--- config.mk ---
export PLATFORM = ihp-sg13g2
export DESIGN_NAME = imem_loader
export DESIGN_NICKNAME = d
export VERILOG_FILES = /design/src/rtl/imem_loader.sv
export SDC_FILE = /design/constraint.sdc
export NUM_CORES = 1
export LEC_CHECK = 0
export BUFFER_PORTS_ARGS = -buffer_cell sg13g2_buf_2
export CAP_MARGIN = 20
export CORE_AREA = 20 20 137 140
export DETAILED_ROUTE_END_ITERATION = 12
export DIE_AREA = 0 0 157 160
export PLACE_DENSITY = 0.72
export SETUP_SLACK_MARGIN = 0.4
export SLEW_MARGIN = 5
export SYNTH_ARGS = -nofsm -noshare
export SYNTH_HDL_FRONTEND = slang
export SYNTH_SLANG_ARGS = --single-unit
export TNS_END_PERCENT = 1
--- constraint.sdc ---
create_clock -name clk -period 3.7 [get_ports clk]
set_clock_uncertainty 0.2 [all_clocks]
set_input_delay 0.925 -clock clk [delete_from_list [all_inputs] [get_ports clk]]
set_output_delay 0.925 -clock clk [all_outputs]
set_load 0.01 [all_outputs]
--- src/rtl/imem_loader.sv ---
// Instruction-memory program loader: takes a big-endian byte stream (word count
// header, then data words) and writes 16-bit words to consecutive even addresses.
module imem_loader #(
    parameter logic [15:0] BASE_ADDR = 16'h0000,
    parameter logic [15:0] MAX_WORDS = 16'd32768
) (
    input  logic        clk,
    input  logic        rst,
    input  logic        start,
    input  logic [7:0]  byte_data,
    input  logic        byte_valid,
    output logic        byte_ready,
    output logic [15:0] im_data_in,
    output logic [15:0] im_addr,
    output logic        im_enable,
    output logic        im_wr,
    output logic        cpu_hold,
    output logic        busy,
    output logic        done,
    output logic        clamped
);

    typedef enum logic [2:0] {
        IDLE,
        HDR_HI,
        HDR_LO,
        DAT_HI,
        DAT_LO,
        WRITE,
        DONE
    } state_t;

    state_t      state_q, state_d;
    logic [7:0]  hi_q, hi_d;
    logic [15:0] count_q, count_d;
    logic [15:0] index_q, index_d;
    logic [15:0] data_q, data_d;
    logic [15:0] addr_q, addr_d;
    logic        clamped_q, clamped_d;
    logic        xfer;
    logic [15:0] rx_word;

    assign byte_ready = (state_q == HDR_HI) || (state_q == HDR_LO) ||
                        (state_q == DAT_HI) || (state_q == DAT_LO);
    assign xfer       = byte_valid && byte_ready;
    assign rx_word    = {hi_q, byte_data};

    always_comb begin
        state_d   = state_q;
        hi_d      = hi_q;
        count_d   = count_q;
        index_d   = index_q;
        data_d    = data_q;
        addr_d    = addr_q;
        clamped_d = clamped_q;
        case (state_q)
            IDLE, DONE: begin
                if (start) begin
                    state_d   = HDR_HI;
                    clamped_d = 1'b0;
                end
            end
            HDR_HI: begin
                if (xfer) begin
                    hi_d    = byte_data;
                    state_d = HDR_LO;
                end
            end
            HDR_LO: begin
                if (xfer) begin
                    if (rx_word == 16'd0) begin
                        state_d = DONE;
                    end else begin
                        index_d = '0;
                        state_d = DAT_HI;
                        if (rx_word > MAX_WORDS) begin
                            count_d   = MAX_WORDS;
                            clamped_d = 1'b1;
                        end else begin
                            count_d = rx_word;
                        end
                    end
                end
            end
            DAT_HI: begin
                if (xfer) begin
                    hi_d    = byte_data;
                    state_d = DAT_LO;
                end
            end
            DAT_LO: begin
                if (xfer) begin
                    data_d  = rx_word;
                    // Byte address of word index; 16-bit wrap is intentional.
                    addr_d  = BASE_ADDR + {index_q[14:0], 1'b0};
                    state_d = WRITE;
                end
            end
            WRITE: begin
                index_d = index_q + 16'd1;
                if (index_q + 16'd1 == count_q) begin
                    state_d = DONE;
                end else begin
                    state_d = DAT_HI;
                end
            end
            default: state_d = IDLE;
        endcase
    end

    always_ff @(posedge clk or posedge rst) begin
        if (rst) begin
            state_q   <= IDLE;
            hi_q      <= '0;
            count_q   <= '0;
            index_q   <= '0;
            data_q    <= '0;
            addr_q    <= '0;
            clamped_q <= 1'b0;
        end else begin
            state_q   <= state_d;
            hi_q      <= hi_d;
            count_q   <= count_d;
            index_q   <= index_d;
            data_q    <= data_d;
            addr_q    <= addr_d;
            clamped_q <= clamped_d;
        end
    end

    assign im_data_in = data_q;
    assign im_addr    = addr_q;
    assign im_enable  = (state_q == WRITE);
    assign im_wr      = (state_q == WRITE);
    assign cpu_hold   = (state_q != DONE);
    assign busy       = (state_q != IDLE) && (state_q != DONE);
    assign done       = (state_q == DONE);
    assign clamped    = clamped_q;

endmodule

==> flow_summary.toml, run 1 <==
[placement]
gp_routability_congestion = 0.527
placedCellCount = 431
place.detailed.hpwl_um = 8710
io_buffers = 49

[clock_tree]
cts_made_buffers = 17
htree_levels = 4
ctsResizeCount = 0
cts_tree = "done"
cts_max_path_buffers = 2
clock_sink_count = 75
clk_pin_slew_worst_paths_ps = 30
root_buffer = "buf_4"
cts-hold-fix-buffers = 0
worstSkewPairLatency_ps = 330
post-cts-setup-buffer-count = 0

[detailed_routing]
drt_iter0_markers = 158
final_antenna_net_count = 0
vias_per_cell = 6.14
wl_per_cell_um = 24.5
drt_first_pass_iters = 4
finalWirelength_um = 11100
drc_violations_left = 0
vias_post_dr = 2781

[layout]
antenna_cells = 0
ff_latch_area_um2 = 3670
num-fill-cells = 737
num-nets-final = 462
synth_to_final_area_change_pct = 14.1
post_layout_nonfiller_instances = 453
highest_count_cells_in_the_layout_ignoring_fill_and_taps = "75 x dfrbpq_1, 49 x buf_2, 47 x o21ai_1"
combined_area_of_the_multi_input_logic_cells_um2 = 2780
final_common_cell = "dfrbpq_1"
drive_gt1_frac = 0.152

[power]
vdd.ir_drop.worst_uv = 3050
p_leak_nw = 419
power_density_nw_per_um2 = 377
design_power_total_w = 0.00289

[sta]
timing.setup.tns_ps = 0
finalHoldViolations = 0
period_minus_slack_ps = 2300
max_freq_ghz = 0.436
max_slew_margin = 0.803
final.hold.worst_slack_ps = 85.4
rsz0062_at_grt = "false"
fanout_violations = 1
timing_worst_slew_pin_value_ps = 493
fin_crit_sh = 0.621
final-setup-viol-count = 0
maxSlewViolCount = 0

[worst_setup_path]
reg_to_reg_end = "state_q[0]"
rr_startpoint = "index_q[4]"
cp-end-kind = "register"
r2r.worst_path.cells = 7
worstPathArrival_ps = 2310
path_class = "primary input to register"
timing.critical_path.fanout_max = 8
r2r_slack_ps = 1690
cp.required_ps = 3720
worst_setup_path_start_kind = "primary input"

[floorplan]
die_x_um = 157
floorplan.die_area_um2 = 25100
placementRows = 31
die_height_um = 160
io_pins = 51
core_area_um2 = 13700
tapCellCount = 0
initial_util = 0.492

[yosys]
synth_cell_types = 30
ys_ff_latch = 75
yosysSeqAreaShare = 0.547
synth.net_count = 378
ys_warn_count = 1
syn-instance-count = 366
area_of_the_mapped_netlist_um2 = 6720
syn_avg_cell_area_um2 = 18.4

[status]
outcome = "finished with violations"
failed_checks = "fanout limit"

[hold_path]
hold_path.startpoint = "im_data_in[15]"
hp-class = "register to register"
number_of_cells_traversed_by_the_worst_hold_path = 2
min_to = "im_data_in[15]"

[grt]
tot_gr_track_use = 0.0622
first_global_vias = 2808
grt_start_max_net_pins = 17
antenna_violations_before_repair = 0
grt_remaining_overflow = 0
grt_first_pass_wirelength_um = 17800

[job]
maxCapViolCount = 0
-- layout make-up --
type,count,area share
clock buffers,17,0.0511
clock inverters,5,0.00355
inverters,14,0.00994
multi-input cells,256,0.363
flip-flops and latches,75,0.479
tie cells,1,0.000947
repair buffers,85,0.0921
-- cells by family after synthesis --
kind of cell    count (synthesis)  share of synthesized area
simple gates                  125                      0.161
flops                          75                      0.547
compound gates                 74                      0.107
mux                            41                      0.111
buf+inv                        34                     0.0381
xor+xnor                       16                     0.0346
other cells                     1                    0.00108
-- sequential cells by signal, summed over array words and instances (netlist names) --
signal,count
clamped,1
count_q,16
hi_q,8
im_addr,15
im_data_in,16
index_q,16
state_q,3
-- synth_stat cells --
library cell  count  area (um2)
buf_4             2        29.0
and4_1            1        14.5
nor2b_1          10        90.7
a221oi_1          3        43.5
nand3_1           7        63.5
nand3b_1          4        50.8
nor3_2            1        16.3
nor4_1            4        43.5
buf_1            15         109
and2_1            7        63.5
a22oi_1           5        54.2
xor2_1            3        43.5
nor4_2            1        21.8
mux2_2            1        20.0
dfrbpq_1         75        3670
a21oi_1          13         118
buf_8             1        23.6
nand2_1          43         312
nand4_1           5        54.4
xnor2_1          13         189
tielo             1        7.26
buf_2             2        18.1
nor3_1            7        63.5
nand2b_1         14         127
o21ai_1          47         426
nor2_1           19         138
mux2_1           40         726
inv_1            14        76.2
and3_1            2        25.4
a21o_1            6        76.2
-- stage by stage --
step / setup WS, ps / instance area, um2 / util
after global routing: 1350 / 7660 / 0.561
after CTS: 1420 / 7660 / 0.561
after global placement: 1120 / 7240 / 0.530
after detailed placement: 1070 / 7240 / 0.530
after floorplan: 1060 / 6720 / -
final: 1400 / 7660 / 0.561
-- critical path, stage by stage --
cell and delay (ps):
buf_2 70, nor4_1 170, and2_1 140, nand4_1 200, nand2b_1 130, and2_1 130
buf_1 160, buf_1 190, a21o_1 110, mux2_1 90
-- power breakdown --
part           total [W]  internal [W]  switching (W)
Sequential       0.00164       0.00151       0.000131
Clock           0.000542      0.000330       0.000212
Combinational   0.000707      0.000366       0.000342
Total            0.00289       0.00220       0.000685
-- worst max path at each step --
stage,startpoint,endpoint,slack [ps],depth (start not counted)
2_1_floorplan,rst,clamped,1060,1
3_3_place_gp,byte_data[3],index_q[3],1120,10
3_5_place_dp,byte_data[3],index_q[3],1070,10
4_1_cts,byte_data[3],index_q[3],1420,10
5_1_grt,byte_data[3],index_q[3],1350,10
6_report,byte_data[3],index_q[3],1400,10
-- per-layer routing --
layer / track usage / up-vias / routed length, um
Metal1: - / 1488 / -
Metal2: 0.149 / 1255 / 5810
Metal3: 0.104 / 38 / 5150
Metal4: 0 / 0 / 122
Metal5: 0 / - / 0
No activity file was read; power rests on OpenSTA's default activity.
==> run 2: changes to the inputs <==
==> constraint.sdc (replaced) <==
create_clock -name clk -period 2.13 [get_ports clk]
set_clock_uncertainty 0.2 [all_clocks]
set_input_delay 0.5325 -clock clk [delete_from_list [all_inputs] [get_ports clk]]
set_output_delay 0.5325 -clock clk [all_outputs]
set_load 0.01 [all_outputs]
==> run 2 against run 1 <==
Effect of this change: register-to-register slack got worse by 1200 ps; sequential share of layout area decreased by 1.2 points; cell count increased by 4.0%; the run still ends with fanout limit unresolved; cell area increased by 2.9%; hold slack about the same; non-clock buffer count increased by 18; first-iteration DRC count decreased by 3.8%; core utilization increased by 1.6 points; global-route usage increased by 0.17 points; critical path type is now register to register; clock power increased by 72%.
==> flow_summary.toml, run 2 (synthesized netlist as in run 1, its figures left out) <==
[placement]
io_buffers = 49
gp_routability_congestion = 0.519
dpl_worst_slack_ps = 126
place.detailed.hpwl_um = 8910

[sta]
fanout_violations = 1
rsz0062_at_grt = "true"
timing.setup.tns_ps = 0
timing_worst_slew_pin_value_ps = 220
max_slew_margin = 0.912
max_freq_ghz = 0.592
period_minus_slack_ps = 1690
final-setup-viol-count = 0
maxSlewViolCount = 0
fin_ws_ps = 442
finalHoldViolations = 0
fin_crit_sh = 0.792

[grt]
first_global_vias = 2881
tot_gr_track_use = 0.0639
grt_util_metal4 = 0
grt_use_metal3 = 0.105
grt_start_max_net_pins = 17
antenna_violations_before_repair = 0
grt-busiest-layer = "Metal2"
grt_util_metal2 = 0.155
grt_remaining_overflow = 0
grt_first_pass_wirelength_um = 18200

[floorplan]
initial_util = 0.492
floorplan.die_area_um2 = 25100
die_height_um = 160
die_x_um = 157
core_area_um2 = 13700
placementRows = 31
io_pins = 51
tapCellCount = 0

[power]
vdd.ir_drop.worst_uv = 5980
power_density_nw_per_um2 = 643
p_leak_nw = 410
design_power_total_w = 0.00507

[clock_tree]
cts-hold-fix-buffers = 0
cts_max_path_buffers = 2
worstSkewPairLatency_ps = 330
clk_pin_slew_worst_paths_ps = 30
htree_levels = 4
clock_sink_count = 75
cts_tree = "done"
cts_made_buffers = 17
root_buffer = "buf_4"

[worst_setup_path]
rr_startpoint = "index_q[5]"
r2r.worst_path.cells = 9
cp.required_ps = 2150
timing.critical_path.fanout_max = 6
worst_setup_path_start_kind = "register"
cp-end-kind = "register"
worstPathArrival_ps = 1710
r2r_slack_ps = 440
reg_to_reg_end = "state_q[0]"
path_class = "register to register"

[detailed_routing]
drc_violations_left = 0
wl_per_cell_um = 24.3
drt_iter0_markers = 152
final_antenna_net_count = 0
vias_per_cell = 6.03
finalWirelength_um = 11500
drt_first_pass_iters = 4
vias_post_dr = 2841

[layout]
final_common_cell = "dfrbpq_1"
num-nets-final = 480
num-fill-cells = 725
synth_to_final_area_change_pct = 17.4
utilization = 0.577
highest_count_cells_in_the_layout_ignoring_fill_and_taps = "67 x dfrbpq_1, 57 x buf_2, 47 x o21ai_1"
drive_gt1_frac = 0.204
antenna_cells = 0

[status]
outcome = "finished with violations"
failed_checks = "fanout limit"

[hold_path]
hp-class = "register to register"
min_to = "im_data_in[15]"
number_of_cells_traversed_by_the_worst_hold_path = 2
hold_path.startpoint = "im_data_in[15]"

[job]
maxCapViolCount = 0
[run 2: cell types whose count changed in the layout (fill, tap and decap cells not counted), sizes merged]
| cell | previous run | this run |
|---|---|---|
| buf | 102 | 120 |
[run 2: power breakdown]
group          switching, W  internal (W)
registers          0.000233       0.00262
clock network      0.000359      0.000572
logic              0.000612      0.000673
[run 2: how the worst max path moves through the flow]
stage	start	to	slack, ps	cells past startpoint
4_1_cts	index_q[8]	state_q[0]	400	9
3_5_place_dp	byte_data[3]	index_q[3]	130	9
6_report	index_q[5]	state_q[0]	440	9
3_3_place_gp	byte_data[3]	count_q[7]	150	9
5_1_grt	byte_data[3]	count_q[13]	370	9
2_1_floorplan	byte_data[3]	index_q[2]	350	9
[run 2: per-layer routing]
metal | up-vias | wire, um
Metal4 | 0 | 186
Metal2 | 1262 | 6070
Metal3 | 45 | 5210
Metal5 | - | 0
Metal1 | 1534 | -
[run 2: what timing repair did]
action	in CTS	in global routing
pin swaps	5	2
resized for setup	8	14
endpoints found under the setup margin	6	17
setup buffers	7	4
[run 2: stage by stage]
step           hold WS, ps  std cells  instance area [um2]
2_1_floorplan         68.2        366                 6720
3_3_place_gp          77.3        438                 7300
3_5_place_dp          78.4        438                 7300
4_1_cts               90.4        467                 7810
5_1_grt                112        471                 7890
6_report              85.3        471                 7890
[run 2: layout make-up]
type | count | area [um2] | share of cell area
Multi-Input combinational cell | 256 | 2810 | 0.357
Clock inverter | 5 | 27.2 | 0.00345
Inverter | 14 | 78.0 | 0.00989
Sequential cell | 75 | 3690 | 0.468
Clock buffer | 17 | 392 | 0.0497
Timing Repair Buffer | 103 | 882 | 0.112
Tie cell | 1 | 7.26 | 0.000920
[run 2: critical path, stage by stage, from the launching register on]
cell      delay [ps]
dfrbpq_2         220
nand4_1          130
buf_4            120
nor3_2           190
buf_1            120
nand2_1           70
a221oi_1         160
nand4_1          140
buf_2            110
a21o_1           110
==> run 3: changes to the inputs <==
--- a/config.mk
+++ b/config.mk
@@ -10,7 +10,7 @@
 export CORE_AREA = 20 20 137 140
 export DETAILED_ROUTE_END_ITERATION = 12
 export DIE_AREA = 0 0 157 160
-export PLACE_DENSITY = 0.72
+export PLACE_DENSITY = 0.75
 export SETUP_SLACK_MARGIN = 0.4
 export SLEW_MARGIN = 5
 export SYNTH_ARGS = -nofsm -noshare
==> constraint.sdc (replaced) <==
create_clock -name clk -period 1.55 [get_ports clk]
set_clock_uncertainty 0.2 [all_clocks]
set_input_delay 0.3875 -clock clk [delete_from_list [all_inputs] [get_ports clk]]
set_output_delay 0.3875 -clock clk [all_outputs]
set_load 0.01 [all_outputs]
==> run 3 against run 2 <==
Effect of this change: critical path depth grew 1; core utilization increased by 8.4 points; via count up 8.5%; cell count increased by 13%; sequential power is 39% higher; die area unchanged; non-clock buffer count rose by 50; combinational power rose by 81%; register-to-register slack got worse by 560 ps; hold slack improved by 12 ps; total power rose by 52%; the flow finishes with violations (fanout limit, setup timing).
==> flow_summary.toml, run 3 (synthesized netlist as in run 1, its figures left out) <==
[status]
outcome = "finished with violations"
failed_checks = "fanout limit, setup timing"

[worst_setup_path]
crit_chain = "nand4_1 -> buf_4 -> nor3_2 -> buf_2 -> buf_2 -> nand2_2 -> a221oi_1 -> nand4_1 -> buf_2 -> a21o_1"
r2r_slack_ps = -110
rr_startpoint = "index_q[1]"
max_stage_delay_ps = 210
crit_top_cell = "buf_2"
timing.critical_path.fanout_max = 5
timing.critical_path.slowest_stage_cell = "dfrbpq_2"
cp-end-kind = "register"
path_class = "register to register"
r2r.worst_path.cells = 10
worstPathArrival_ps = 1680
worst_setup_path_start_kind = "register"
reg_to_reg_end = "state_q[0]"
cp.required_ps = 1560

[detailed_routing]
vias_per_cell = 5.80
finalWirelength_um = 13200
final_antenna_net_count = 0
drt_first_pass_iters = 4
wl_per_cell_um = 24.9
drc_violations_left = 0
vias_post_dr = 3082
drt_iter0_markers = 217

[clock_tree]
cts_made_buffers = 17
htree_levels = 4
cts_max_path_buffers = 2
root_buffer = "buf_4"
cts_tree = "done"
worstSkewPairLatency_ps = 330
clock_sink_count = 75
clk_pin_slew_worst_paths_ps = 40

[placement]
dpl_worst_slack_ps = -216
placedCellCount = 482
io_buffers = 49
gp_routability_congestion = 0.518
place.detailed.hpwl_um = 9350

[sta]
final.hold.worst_slack_ps = 97.6
max_freq_ghz = 0.601
fin_crit_sh = 1.07
maxSlewViolCount = 0
timing.setup.tns_ps = -287
rsz0062_at_grt = "true"
max_slew_margin = 0.823
timing_worst_slew_pin_value_ps = 445
fin_ws_ps = -114
fanout_violations = 1
final-setup-viol-count = 5
finalHoldViolations = 0
period_minus_slack_ps = 1660

[floorplan]
initial_util = 0.492
io_pins = 51
tapCellCount = 0
core_area_um2 = 13700
floorplan.die_area_um2 = 25100
die_x_um = 157
placementRows = 31
die_height_um = 160

[layout]
final_common_cell = "buf_1"
highest_count_cells_in_the_layout_ignoring_fill_and_taps = "75 x buf_1, 57 x buf_2, 56 x dfrbpq_1"
utilization = 0.661
drive_gt1_frac = 0.296
post_layout_nonfiller_instances = 531
synth_to_final_area_change_pct = 34.5
num-nets-final = 530
antenna_cells = 0

[job]
maxCapViolCount = 0

[power]
power_density_nw_per_um2 = 853
power_switching_share = 0.242
pwr-share-seq = 0.514
clockPowerShare = 0.183
vdd.ir_drop.worst_uv = 25800
net_sw_power_w = 0.00186
cell_internal_power_w = 0.00584
p_leak_nw = 369
power_frac_comb = 0.304

[hold_path]
number_of_cells_traversed_by_the_worst_hold_path = 2
hold_path.startpoint = "count_q[1]"
min_to = "count_q[1]"
hp-class = "register to register"

[grt]
grt_first_pass_wirelength_um = 20400
grt_remaining_overflow = 0
tot_gr_track_use = 0.0718
first_global_vias = 3150
antenna_violations_before_repair = 0
grt_start_max_net_pins = 17
==> run 3: how the worst max path moves through the flow <==
| stage | end | depth (start not counted) | startpoint | slack, ps |
|---|---|---|---|---|
| CTS | state_q[0] | 8 | index_q[0] | -40 |
| finish | state_q[0] | 10 | index_q[1] | -110 |
| global placement | count_q[4] | 9 | byte_data[3] | -170 |
| detailed placement | count_q[3] | 9 | byte_data[3] | -220 |
| global route | state_q[0] | 10 | index_q[5] | -170 |
| floorplan | state_q[0] | 7 | index_q[1] | -20 |
==> run 3: what timing repair did <==
action | CTS | global route
hold buffers | 0 | 0
pin swaps | 25 | 18
setup buffers | 7 | 10
gates resized for setup | 54 | 37
setup endpoints to repair | 111 | 106
==> run 3: layer usage <==
metal / share of wire / global-route usage / wire, um
Metal2: 0.55 / 0.179 / 7290
Metal3: 0.43 / 0.115 / 5660
Metal4: 0.021 / 0 / 276
Metal5: 0 / 0 / 0
==> run 3: layout make-up <==
class | instances | area, um2
inverter | 14 | 81.6
clock buffer | 27 | 464
tie | 1 | 7.26
timing repair buffer | 153 | 1840
fill | 622 | 4630
sequential | 75 | 3710
multi-input combinational | 256 | 2910
clock inverter | 5 | 27.2
==> run 3: through the flow <==
step                      total power [W]  instance area (um2)
after CTS                         0.00745                 8700
after global placement            0.00568                 7740
after floorplan                   0.00505                 6760
after detailed placement          0.00575                 7740
final                             0.00771                 9040
after global routing              0.00805                 9040
==> run 3: worst max-delay path: cells and delay by family (launching register included) <==
| kind | cells | cell delay, ps |
|---|---|---|
| DFF | 1 | 210 |
| and+or+nand+nor | 4 | 440 |
| AOI/OAI and AO/OA | 2 | 260 |
| buffers and inverters | 4 | 440 |
==> run 3: power by group through the flow <==
stage | combinational, W | clock, W | sequential, W
final | 0.00234 | 0.00141 | 0.00396
after global placement | 0.00178 | 0 | 0.00389
after detailed placement | 0.00184 | 0 | 0.00391
after global routing | 0.00253 | 0.00151 | 0.00401
after floorplan | 0.00114 | 0 | 0.00391
after CTS | 0.00211 | 0.00144 | 0.00390
